**config.mk**
```make
export PLATFORM = asap7
export DESIGN_NAME = trap_seq
export DESIGN_NICKNAME = d
export VERILOG_FILES = /design/src/rtl/trap_seq.sv
export SDC_FILE = /design/constraint.sdc
export NUM_CORES = 1
export LEC_CHECK = 0
export BUFFER_PORTS_ARGS = -buffer_cell BUFx2_ASAP7_75t_R
export CAP_MARGIN = 10
export CORE_MARGIN = 1.5
export CORE_UTILIZATION = 45
export CORNER = TC
export DETAILED_ROUTE_END_ITERATION = 12
export PLACE_DENSITY_LB_ADDON = 0.05
export SYNTH_ARGS = -nofsm -noshare
export SYNTH_HDL_FRONTEND = slang
export SYNTH_SLANG_ARGS = --single-unit
```
**constraint.sdc**
```tcl
# times in ps, capacitances in fF
create_clock -name cpu_clk -period 470 [get_ports cpu_clk]
set_clock_uncertainty 10 [all_clocks]
set_input_delay 94 -clock cpu_clk [delete_from_list [all_inputs] [get_ports cpu_clk]]
set_output_delay 94 -clock cpu_clk [all_outputs]
set_load 1 [all_outputs]
```
**src/rtl/trap_seq.sv**
```systemverilog
// Trap sequencer: arbitrates exceptions, interrupts and mret, then walks the pipeline
// through drain, CSR commit and PC redirect. Optional drain timeout: KRV_TRAP_DRAIN_TIMEOUT_EN.
module trap_seq #(
    parameter int DRAIN_TIMEOUT = 15
) (
    input  logic        cpu_clk,
    input  logic        cpu_rstn,
    input  logic        exc_req,
    input  logic [3:0]  exc_code,
    input  logic [2:0]  int_pend,
    input  logic [2:0]  mie_en,
    input  logic        mstatus_mie,
    input  logic        mret,
    input  logic        pipe_idle,
    output logic        stall,
    output logic        flush,
    output logic        trap_commit,
    output logic        mie_clr,
    output logic        mie_restore,
    output logic [31:0] cause,
    output logic        redirect,
    output logic        redirect_sel,
    output logic        busy,
    output logic        drain_to
);
    typedef enum logic [2:0] {IDLE, DRAIN, COMMIT, REDIRECT, RET} state_t;

    state_t      state_reg, state_next;
    logic [31:0] cause_reg, cause_next;
    logic [2:0]  int_ready;
    logic        int_ok;
    logic        accept;
    logic        drain_force;
    logic        flush_reg, trap_commit_reg, mie_clr_reg, mie_restore_reg;
    logic        redirect_reg, redirect_sel_reg, busy_reg;

    assign int_ready = int_pend & mie_en;
    assign int_ok    = mstatus_mie & (|int_ready);

`ifdef KRV_TRAP_DRAIN_TIMEOUT_EN
    localparam logic [7:0] DRAIN_LAST = 8'(DRAIN_TIMEOUT - 1);

    logic [7:0] drain_cnt_reg;
    logic       drain_to_reg;

    // Force the commit on the DRAIN cycle that brings the count up to DRAIN_TIMEOUT.
    assign drain_force = !pipe_idle && (drain_cnt_reg == DRAIN_LAST);

    always_ff @(posedge cpu_clk or negedge cpu_rstn) begin
        if (!cpu_rstn) begin
            drain_cnt_reg <= 8'd0;
            drain_to_reg  <= 1'b0;
        end else if (state_reg == DRAIN) begin
            if (state_next != DRAIN)
                drain_cnt_reg <= 8'd0;
            else
                drain_cnt_reg <= drain_cnt_reg + 8'd1;
            if (drain_force)
                drain_to_reg <= 1'b1;
        end
    end

    assign drain_to = drain_to_reg;
`else
    logic unused_drain_timeout;
    assign unused_drain_timeout = ^8'(DRAIN_TIMEOUT);
    assign drain_force = 1'b0;
    assign drain_to    = 1'b0;
`endif

    always_comb begin
        state_next = state_reg;
        cause_next = cause_reg;
        accept     = 1'b0;
        case (state_reg)
            IDLE: begin
                // Gated by reset so stall reads 0 while reset is held.
                if (cpu_rstn) begin
                    if (exc_req) begin
                        accept     = 1'b1;
                        cause_next = {28'h0, exc_code};
                        state_next = DRAIN;
                    end else if (mret) begin
                        accept     = 1'b1;
                        state_next = RET;
                    end else if (int_ok) begin
                        accept     = 1'b1;
                        state_next = DRAIN;
                        if (int_ready[2])
                            cause_next = 32'h8000_000B;
                        else if (int_ready[0])
                            cause_next = 32'h8000_0003;
                        else
                            cause_next = 32'h8000_0007;
                    end
                end
            end
            DRAIN:    if (pipe_idle || drain_force) state_next = COMMIT;
            COMMIT:   state_next = REDIRECT;
            REDIRECT: state_next = IDLE;
            RET:      state_next = IDLE;
            default:  state_next = IDLE;
        endcase
    end

    // Strobes are registered from the next state so each lines up with its state.
    always_ff @(posedge cpu_clk or negedge cpu_rstn) begin
        if (!cpu_rstn) begin
            state_reg        <= IDLE;
            cause_reg        <= 32'h0;
            flush_reg        <= 1'b0;
            trap_commit_reg  <= 1'b0;
            mie_clr_reg      <= 1'b0;
            mie_restore_reg  <= 1'b0;
            redirect_reg     <= 1'b0;
            redirect_sel_reg <= 1'b0;
            busy_reg         <= 1'b0;
        end else begin
            state_reg        <= state_next;
            cause_reg        <= cause_next;
            flush_reg        <= (state_next == DRAIN) || (state_next == RET);
            trap_commit_reg  <= (state_next == COMMIT);
            mie_clr_reg      <= (state_next == COMMIT);
            mie_restore_reg  <= (state_next == RET);
            redirect_reg     <= (state_next == REDIRECT) || (state_next == RET);
            redirect_sel_reg <= (state_next == RET);
            busy_reg         <= (state_next != IDLE);
        end
    end

    assign stall        = (state_reg != IDLE) || accept;
    assign flush        = flush_reg;
    assign trap_commit  = trap_commit_reg;
    assign mie_clr      = mie_clr_reg;
    assign mie_restore  = mie_restore_reg;
    assign redirect     = redirect_reg;
    assign redirect_sel = redirect_sel_reg;
    assign busy         = busy_reg;
    assign cause        = cause_reg;

endmodule

```
# [Yosys cells after proc, flatten, opt, wreduce, memory -nomap -nowiden]
# Index checks and enable logic that the tools add are counted.
[totals] reg_bits=40 in_bits=16
[op_classes] eq_ne=7 muxes=16 bitwise_logic=2 reduce_logical=9
[op_table] cell="32-bit two-way mux" n=3
[op_table] cell="3-bit two-way mux" n=6
[op_table] cell="3-bit by 2-bit == test with 1-bit output, second input constant" n=3
[op_table] cell="3-bit case mux with 3 select lines" n=1
[op_table] cell="3-bit by 1-bit == test with 1-bit output, second input constant" n=2
[op_table] cell="3-bit nonzero test" n=2
[op_table] cell="1-bit two-way mux" n=5
[op_table] cell="4-bit two-way mux" n=1
[op_table] cell="4-bit AND reduction" n=1
[op_table] cell="3-bit AND" n=1
[op_table] cell="3-bit == test, second input constant" n=1
[op_table] cell="3-bit logical NOT" n=1
[op_table] cell="1-bit logical OR" n=3
[op_table] cell="3-bit OR reduction" n=1
[op_table] cell="2-bit inequality test, second input constant" n=1
[op_table] cell="2-bit nonzero test" n=1
[op_table] cell="1-bit AND" n=1

# [Depth between registers and ports, before layout]
# Gate-level depths: netlist (run 1).
[logic_depth] word_depth=10 depth_mapped=5 ltp_nobuf=4

# [Least setup slack after synthesis (run 1)]
# No wires, ideal clock.
[synth_timing] path_type="input to output" start="input mie_en[1]" end="output stall" t_arrival_ps=227.6 path_slack_ps=138.4 stages=4 cell_sequence="AO222x2 -> AO21x2 -> OA21x2 -> OR4x1"
[synth_via] elab_chain_cells=9
[synth_lines] item="from (decl)" line="11" text="input logic [2:0] mie_en,"
[synth_lines] item="3-bit AND" line="37" text="assign int_ready = int_pend & mie_en;"
[synth_lines] item="3-bit OR reduction" line="38" text="assign int_ok = mstatus_mie & (|int_ready);"
[synth_lines] item="1-bit AND" line="38"
[synth_lines] item="1-bit two-way mux" line="86" text="end else if (int_ok) begin"
[synth_lines] item="1-bit two-way mux" line="83" text="end else if (mret) begin"
[synth_lines] item="1-bit two-way mux" line="79" text="if (exc_req) begin"
[synth_lines] item="1-bit two-way mux" line="78" text="if (cpu_rstn) begin"
[synth_lines] item="1-bit two-way mux" line="75" text="case (state_reg)"
[synth_lines] item="1-bit logical OR" line="131" text="assign stall = (state_reg != IDLE) || accept;"
[synth_lines] item="to (decl)" line="15" text="output logic stall,"
# Every way passes these cells.

# [Final worst setup path (run 1)]
[layout_timing] start="input mie_en[2]" end="output stall"
# The elaborated chain is that of the path after synthesis.

==> results of run 1 <==
routing by layer:
metal	global-route usage [%]	share of wire, %
M4	5.078	25
M6	0	0
M7	0	0
M3	7.103	37
M2	7.636	30
M5	2.409	8.0
worst max path at each step:
| stage | start | to | slack [ps] | depth (start not counted) |
|---|---|---|---|---|
| after floorplan | mie_en[1] | stall | 138 | 4 |
| after global placement | mie_en[2] | stall | 101 | 6 |
| after detailed placement | mie_en[2] | stall | 100 | 6 |
| after CTS | mie_en[2] | stall | 100 | 6 |
| after global routing | mie_en[2] | stall | 96 | 6 |
| final | mie_en[2] | stall | 100 | 6 |
logic make-up (layout without fill, tap and decap cells):
logic type	Yosys count	after routing	share of synthesized area (%)
buffers and inverters	49	49	27.62
AND/OR/NAND/NOR	18	18	14.53
flip-flops	12	12	40.84
AO/OA/AOI/OAI	17	17	16.23
other	2	40	0.7853
stage by stage:
step                power (W)  cells  cell area (um2)  setup WS [ps]  util, %
detailed placement  0.0001166    166            13.50          100.1    59.86
finish              0.0001383    170            13.89          99.79    61.60
global route        0.0001450    170            13.89          95.88    61.60
CTS                 0.0001399    170            13.89          99.75    61.60
floorplan           0.0001009    136            12.80          138.4        -
global placement    0.0001162    166            13.50          100.6    59.86
synthesized netlist by cell type:
library cell / count
DFFASRHQNx1: 12
TIEHIx1: 1
AOI21x1: 3
NAND2x1: 3
BUFx2: 32
TIELOx1: 1
OA21x2: 5
OR4x1: 1
AND3x1: 6
AO21x1: 6
OR3x1: 2
AO222x2: 1
AND2x2: 4
INVx1: 17
AO21x2: 1
AO221x1: 1
AND4x1: 2
area by class of cell:
cell class | instances | area share, %
Sequential cell | 12 | 32.74
Inverter | 17 | 5.352
Tie cell | 40 | 12.59
Timing Repair Buffer | 28 | 14.69
Multi-Input combinational cell | 35 | 24.66
Clock buffer | 4 | 2.833
Tap cell | 34 | 7.135
power by group through the flow:
stage / registers (W) / clock network (W) / logic (W)
2_1_floorplan: 0.0000541 / 0 / 0.0000469
3_3_place_gp: 0.0000546 / 0 / 0.0000616
3_5_place_dp: 0.0000547 / 0 / 0.0000618
4_1_cts: 0.0000538 / 0.0000242 / 0.0000619
5_1_grt: 0.0000545 / 0.0000251 / 0.0000654
6_report: 0.0000537 / 0.0000235 / 0.0000611
worst max-delay path: cells and delay by family:
family	cells	cell delay, ps
buf+inv	2	38
compound gates	3	96
simple gates	1	37
==> qor.csv, run 1 <==
metric,value,unit
outcome,completed,
share of cells above drive strength 1,31.62,%
min Tclk post-route,370.2,ps
syn avg cell area,0.1137,um2
Worst VDD drop,3271,uV
Switching Fraction,31.85,%
PwrDens,9953,mW/mm2
WL/cell,1.318,um
# resized after CTS,0,
Final setup viols,0,
routed wl M4,56,um
final period utilization,78.77,%
first-pass GRT wire length,344,um
final wirelength,224,um
TritonCTS clock tree,done,
slowest CP cell,AO222x2,
# port buffers,28,
fin. max-slew vios,0,
max-cap viol count,0,
Synth cell types,17,
NetSw,0.00004405,W
WL M2,67,um
Sequential cell area,4.549,um2
# IOs,57,
CORE AREA,22.56,um2
Leakage,8.263,nW
Die W,7.975,um
Mapped Cells,98,
Seq pwr share,38.8,%
Starting DRT DRC Count,38,
Die Ht,7.975,um
num rows,17,
sequential area share after synthesis,40.84,%
drt first pass iters,2,
Post-CTS Setup Inserts,0,
reg2reg setup slack,234,ps
Crit. End Element,output pin,
most frequent cells in the layout,"BUFx2 (31), TIELOx1 (28), INVx1 (17), DFFASRHQNx1 (12), TIEHIx1 (12)",
Final TNS setup,0,ps
crit-path max FO,5,
H-tree Lvls,1,
"top cells by area, synth","DFFASRHQNx1 (41%), BUFx2 (21%), INVx1 (6.7%), AND3x1 (4.7%), AO21x1 (4.7%)",
Syn. warnings,1,
FF-to-FF path depth,4,
Yosys reg bits,12,
max FFs per register,5,
RSZ-0062 raised after global routing,no,
CP arrival,266,ps
Worst-path clk slew,23,ps
GP Congestion,0.5267,
antenna diode count,0,
Nets,153,
internal power,0.00009423,W
Relative slew margins,80.79,%
RR Endpoint,cause[31]$_DFFE_PN0P_,
CTS sink count,12,
Yosys top cell area share,40.84,%
Least-Margin Pin Slew,61.47,ps
largest net degree at the start of global routing,15,
CP peak stage delay,40,ps
crit-path cells,BUFx2 > AO222x2 > AO21x2 > OA21x2 > OR4x1 > BUFx2,
fmax,2.701,GHz
initial core utilization,49.39,%
vias per cell,4.735,
Die ar.,63.60,um2
cts hold-fix bufs,0,
Clock Latency Late Sink,41,ps
vias in the first global route,786,
total CTS buffers,3,
"most common cell after layout, fill and taps aside",BUFx2,
Post-DP HPWL,201.7,um
hold slack,40.12,ps
CP required,366,ps
GRT Total Usage,4.400,%
DRC violations left,0,
vias,805,
fillers,145,
final hold violations,0,
HP Class,primary input to async pin,
Crit Path Category,primary input to output pin,
Comb pwr share,44.1,%
post-synth top area cell,DFFASRHQNx1,
CTS max path bufs,2,
WL M3,82,um
Worst R2R Start,redirect_sel$_DFF_PN0_,
CTS root buf,BUFx2,
synthesized area,11.14,um2
Overflow after GRT,0,
Clk pwr share,17.0,%
Routed Antenna Nets,0,
CP Launch Type,primary input,
P&R area growth vs syn,24.74,%
Multi-input gate area,3.426,um2
Crit path top cell by count,BUFx2,
(Power assumes the default switching activity.)
==> run 2, diff against run 1 <==
Settings changed: CORE_UTILIZATION 45 to 43.
Clock period 470 ps to 350 ps, I/O delays scaled along.
==> run 2 against run 1 <==
  * First-iteration DRC count down 21%
  * Critical path depth unchanged
  * Setup slack got worse by 72 ps
  * Via count shrank 3.1%
  * Count of clock-buffer cells in the layout is the same
  * Wire length increased by 5.4%
  * Die area increased by 2.9%
  * Critical path type unchanged
  * Largest cell class unchanged
==> qor.csv, run 2 (synthesis results as in run 1) <==
metric,value,unit,change
first-pass GRT wire length,374,um,was 344 um
Die ar.,65.43,um2,was 63.60 um2
WL/cell,1.372,um,was 1.318 um
# IOs,57,,unchanged
Multi-input gate area,3.426,um2,unchanged
WL M2,82,um,was 67 um
slowest CP cell,AO222x2,,unchanged
WP buf/inv,2,,unchanged
WL M3,95,um,was 82 um
fillers,162,,was 145
final period utilization,91.98,%,
P&R area growth vs syn,25.26,%,was 24.74%
share of cells above drive strength 1,31.62,%,unchanged
Leakage,8.263,nW,unchanged
initial core utilization,45.15,%,was 49.39%
final hold violations,0,,unchanged
final wirelength,236,um,was 224 um
CTS max path bufs,2,,unchanged
Worst VDD drop,4500,uV,was 3271 uV
most frequent cells in the layout,"BUFx2 (31), TIELOx1 (28), INVx1 (17), DFFASRHQNx1 (12), TIEHIx1 (12)",,unchanged
H-tree Lvls,1,,unchanged
CTS sink count,12,,unchanged
Starting DRT DRC Count,30,,was 38
GP Congestion,0.5198,,was 0.5267
Routed Antenna Nets,0,,unchanged
max FFs per register,5,,unchanged
total CTS buffers,3,,unchanged
crit-path max FO,5,,unchanged
"delay-heaviest family, CP",compound AO/OA/AOI/OAI gates,,unchanged
# resized after CTS,0,,unchanged
# port buffers,28,,unchanged
Overflow after GRT,0,,unchanged
Final setup viols,0,,unchanged
fmax,3.106,GHz,
antenna diode count,0,,unchanged
CTS root buf,BUFx2,,unchanged
Finished Cell Area,13.95,um2,was 13.89 um2
outcome,completed,,unchanged
Post-CTS Setup Inserts,0,,unchanged
DRC violations left,0,,unchanged
vias,780,,was 805
num rows,18,,was 17
Least-Margin Pin Slew,61.04,ps,was 61.47 ps
Crit path top cell by count,BUFx2,,unchanged
CP peak stage delay,41,ps,was 40 ps
PwrDens,13380,mW/mm2,was 9953 mW/mm2
Final TNS setup,0,ps,unchanged
Die W,8.089,um,was 7.975 um
Relative slew margins,80.93,%,was 80.79%
Sequential cell area,4.549,um2,unchanged
CP arrival,242,ps,was 266 ps
CP required,270,ps,was 366 ps
Post-DP HPWL,211.5,um,was 201.7 um
Worst-path clk slew,24,ps,was 23 ps
"most common cell after layout, fill and taps aside",BUFx2,,unchanged
drt first pass iters,2,,unchanged
max-cap viol count,0,,unchanged
fin. max-slew vios,0,,unchanged
vias per cell,4.535,,was 4.735
TritonCTS clock tree,done,,unchanged
CORE AREA,24.67,um2,was 22.56 um2
cts hold-fix bufs,0,,unchanged
Nets,153,,unchanged
Crit Path Category,primary input to output pin,,unchanged
routed wl M4,39,um,was 56 um
crit-path cells,BUFx2 > AO222x2 > AO21x2 > OA21x2 > OR4x1 > BUFx2,,unchanged
Clock Latency Late Sink,41,ps,about the same
largest net degree at the start of global routing,15,,unchanged
CP Launch Type,primary input,,unchanged
Die Ht,8.089,um,was 7.975 um
HP Class,primary input to async pin,,unchanged
RSZ-0062 raised after global routing,no,,unchanged
"Cell Area, Placed",13.56,um2,was 13.50 um2
Crit. End Element,output pin,,unchanged
Top Layer Used,M5,,unchanged
vias in the first global route,801,,was 786
min Tclk post-route,321.9,ps,
GRT Total Usage,4.462,%,was 4.400%
run 2: cell counts in the layout (fill, tap and decap cells not counted):
No cell type changed its count.
run 2: report_power, final:
| group | leakage [nW] | internal, W | switching, W |
|---|---|---|---|
| clock network | 0.443 | 0.0000183 | 0.0000139 |
| registers | 2.07 | 0.0000632 | 0.00000913 |
| logic | 5.75 | 0.0000450 | 0.0000371 |
run 2: layout make-up:
class                      count  share of cell area [%]
tie                           40                   12.54
inverter                      17                   5.329
timing repair buffer          28                   14.63
tap                           36                   7.523
sequential                    12                   32.60
multi-input combinational     35                   24.56
clock buffer                   4                   2.821
run 2: path summary, 6_finish.rpt:
kind | slack (ps) | cells after the start | startpoint | endpoint
min | 17 | 1 | cpu_rstn | cause[31]$_DFFE_PN0P_
max in group asynchronous | 295 | 1 | cpu_rstn | state_reg[0]$_DFF_PN0_
min reg2reg | 47 | 1 | cause[0]$_DFFE_PN0P_ | cause[0]$_DFFE_PN0P_
max reg2reg | 117 | 4 | redirect_sel$_DFF_PN0_ | cause[31]$_DFFE_PN0P_
max | 28 | 6 | mie_en[0] | stall
min in group cpu_clk | 33 | 2 | pipe_idle | mie_clr$_DFF_PN0_
run 2: per-layer routing:
| metal | vias to the layer above | track usage (%) |
|---|---|---|
| M1 | 314 | - |
| M6 | 0 | 0 |
| M5 | 0 | 2.875 |
| M7 | - | 0 |
| M3 | 68 | 7.596 |
| M4 | 25 | 3.321 |
| M2 | 373 | 8.471 |
run 2: through the flow:
step	power [W]	hold WS [ps]	utilization [%]	instances	setup slack (ps)
2_1_floorplan	0.0001355	38.84	-	136	66.44
3_3_place_gp	0.0001561	47.90	54.96	168	28.71
3_5_place_dp	0.0001572	48.66	54.96	168	27.79
4_1_cts	0.0001884	18.10	56.56	172	27.44
5_1_grt	0.0001952	17.21	56.56	172	24.42
6_report	0.0001867	17.28	56.56	172	28.06
==> run 3, diff against run 2 <==
Settings changed: CELL_PAD_IN_SITES_DETAIL_PLACEMENT set to 2, CELL_PAD_IN_SITES_GLOBAL_PLACEMENT set to 2, CORE_UTILIZATION 43 to 23.
==> run 3 against run 2 <==
  * Count of clock-buffer cells in the layout unchanged
  * Non-clock buffer count unchanged
  * Power up 0.42%
  * Final cell count increased by 8.1%
  * Highest routed layer unchanged
  * Critical path type unchanged
  * Via count is 2.8% higher
  * Worst hold slack worse by 0.22 ps
  * Wire length grew 17%
  * Maximum frequency decreased by 0.30%
  * First-iteration DRC count down 43%
  * Global-route usage fell by 0.98 points
  * Die area is 52% higher
  * Flip-flop and latch count stayed put
==> qor.csv, run 3 (synthesis results as in run 1) <==
metric,value,unit,change
Final TNS setup,0,ps,unchanged
Least-Margin Pin Slew,62.31,ps,was 61.04 ps
Crit Path Category,primary input to output pin,,unchanged
Starting DRT DRC Count,17,,was 30
CP peak stage delay,40,ps,was 41 ps
final hold violations,0,,unchanged
fmax,3.097,GHz,was 3.106 GHz
Seq pwr share,38.6,%,was 38.7%
internal power,0.0001265,W,about the same
drt first pass iters,4,,was 2
Multi-input gate area,3.426,um2,unchanged
max-cap viol count,0,,unchanged
Relative slew margins,80.53,%,was 80.93%
"Cell Area, Placed",13.97,um2,was 13.56 um2
CORE AREA,46.66,um2,was 24.67 um2
CP Launch Type,primary input,,unchanged
Leakage,8.263,nW,unchanged
reg2reg setup slack,111,ps,was 117 ps
H-tree Lvls,1,,unchanged
HP Class,primary input to async pin,,unchanged
initial core utilization,23.87,%,was 45.15%
Sequential cell area,4.549,um2,unchanged
cts hold-fix bufs,0,,unchanged
TritonCTS clock tree,done,,unchanged
Clk pwr share,17.2,%,about the same
CTS sink count,12,,unchanged
Final setup viols,0,,unchanged
WP buf/inv,2,,unchanged
final wirelength,276,um,was 236 um
dpl ws,26.20,ps,was 27.79 ps
P&R area growth vs syn,28.93,%,was 25.26%
first-pass GRT wire length,426,um,was 374 um
# resized after CTS,0,,unchanged
vias in the first global route,849,,was 801
Post-CTS Setup Inserts,0,,unchanged
slowest CP cell,AO222x2,,unchanged
# IOs,57,,unchanged
CP required,270,ps,about the same
NetSw,0.00006090,W,was 0.00006012 W
RR Endpoint,cause[31]$_DFFE_PN0P_,,unchanged
CP arrival,243,ps,was 242 ps
GP Congestion,0.4987,,was 0.5198
PwrDens,13050,mW/mm2,was 13380 mW/mm2
Crit. End Element,output pin,,unchanged
Comb pwr share,44.2,%,was 44.0%
crit-path cells,BUFx2 > AO222x2 > AO21x2 > OA21x2 > OR4x1 > BUFx2,,unchanged
fillers,305,,was 162
fin. max-slew vios,0,,unchanged
vias per cell,4.312,,was 4.535
# port buffers,28,,unchanged
CTS max path bufs,2,,unchanged
GRT Total Usage,3.482,%,was 4.462%
Routed Antenna Nets,0,,unchanged
num rows,25,,was 18
Finished Cell Area,14.36,um2,was 13.95 um2
final setup margin,27.10,ps,was 28.06 ps
DRC violations left,0,,unchanged
total CTS buffers,3,,unchanged
final period utilization,92.26,%,was 91.98%
most frequent cells in the layout,"BUFx2 (31), TIELOx1 (28), INVx1 (17), DFFASRHQNx1 (12), TIEHIx1 (12)",,unchanged
Worst VDD drop,1525,uV,was 4500 uV
"delay-heaviest family, CP",compound AO/OA/AOI/OAI gates,,unchanged
outcome,completed,,unchanged
hold slack,17.06,ps,was 17.28 ps
antenna diode count,0,,unchanged
Clock Latency Late Sink,41,ps,about the same
Overflow after GRT,0,,unchanged
Switching Fraction,32.49,%,was 32.21%
Die Ht,9.959,um,was 8.089 um
share of cells above drive strength 1,31.62,%,unchanged
"most common cell after layout, fill and taps aside",BUFx2,,unchanged
RSZ-0062 raised after global routing,no,,unchanged
max FFs per register,5,,unchanged
min Tclk post-route,322.9,ps,was 321.9 ps
Post-DP HPWL,245,um,was 211.5 um
Die ar.,99.18,um2,was 65.43 um2
Crit path top cell by count,BUFx2,,unchanged
CTS root buf,BUFx2,,unchanged
FF-to-FF path depth,4,,unchanged
Die W,9.959,um,was 8.089 um
Nets,153,,unchanged
Worst R2R Start,redirect_sel$_DFF_PN0_,,unchanged
Worst-path clk slew,23,ps,was 24 ps
vias,802,,was 780
crit-path max FO,5,,unchanged
WL/cell,1.484,um,was 1.372 um
largest net degree at the start of global routing,15,,unchanged
==> run 3: cell counts in the layout (fill, tap and decap cells not counted) <==
No cell type changed its count.
==> run 3: power by group through the flow <==
| stage | clock network, W | registers (W) | logic [W] |
|---|---|---|---|
| global placement | 0 | 0.0000736 | 0.0000841 |
| CTS | 0.0000331 | 0.0000726 | 0.0000849 |
| global route | 0.0000348 | 0.0000733 | 0.0000891 |
| finish | 0.0000322 | 0.0000724 | 0.0000829 |
| detailed placement | 0 | 0.0000741 | 0.0000844 |
| floorplan | 0 | 0.0000726 | 0.0000629 |
==> run 3: how the worst max path moves through the flow <==
stage	start	endpoint	slack (ps)	cells after the start
floorplan	mie_en[1]	stall	66	4
global placement	mie_en[2]	stall	28	6
detailed placement	mie_en[2]	stall	26	6
CTS	mie_en[2]	stall	26	6
global route	mie_en[2]	stall	21	6
finish	mie_en[2]	stall	27	6
==> run 3: cell type report <==
type / instances / area share [%]
well taps: 50 / 10.15
tie cells: 40 / 12.18
inverters: 17 / 5.178
repair buffers: 28 / 14.21
flip-flops and latches: 12 / 31.68
multi-input cells: 35 / 23.86
clock buffers: 4 / 2.741
==> run 3: per-layer routing <==
metal | vias to the layer above | track usage [%] | routed length [um]
M7 | - | 0 | 0
M6 | 0 | 0 | 0
M5 | 0 | 2.383 | 19
M4 | 23 | 2.465 | 35
M3 | 65 | 5.566 | 108
M2 | 400 | 6.962 | 112
M1 | 314 | - | -
==> run 3: stage by stage <==
step | util (%) | power, W | cells
6_report | 30.78 | 0.0001874 | 186
3_5_place_dp | 29.94 | 0.0001585 | 182
2_1_floorplan | - | 0.0001355 | 136
5_1_grt | 30.78 | 0.0001973 | 186
3_3_place_gp | 29.94 | 0.0001577 | 182
4_1_cts | 30.78 | 0.0001906 | 186
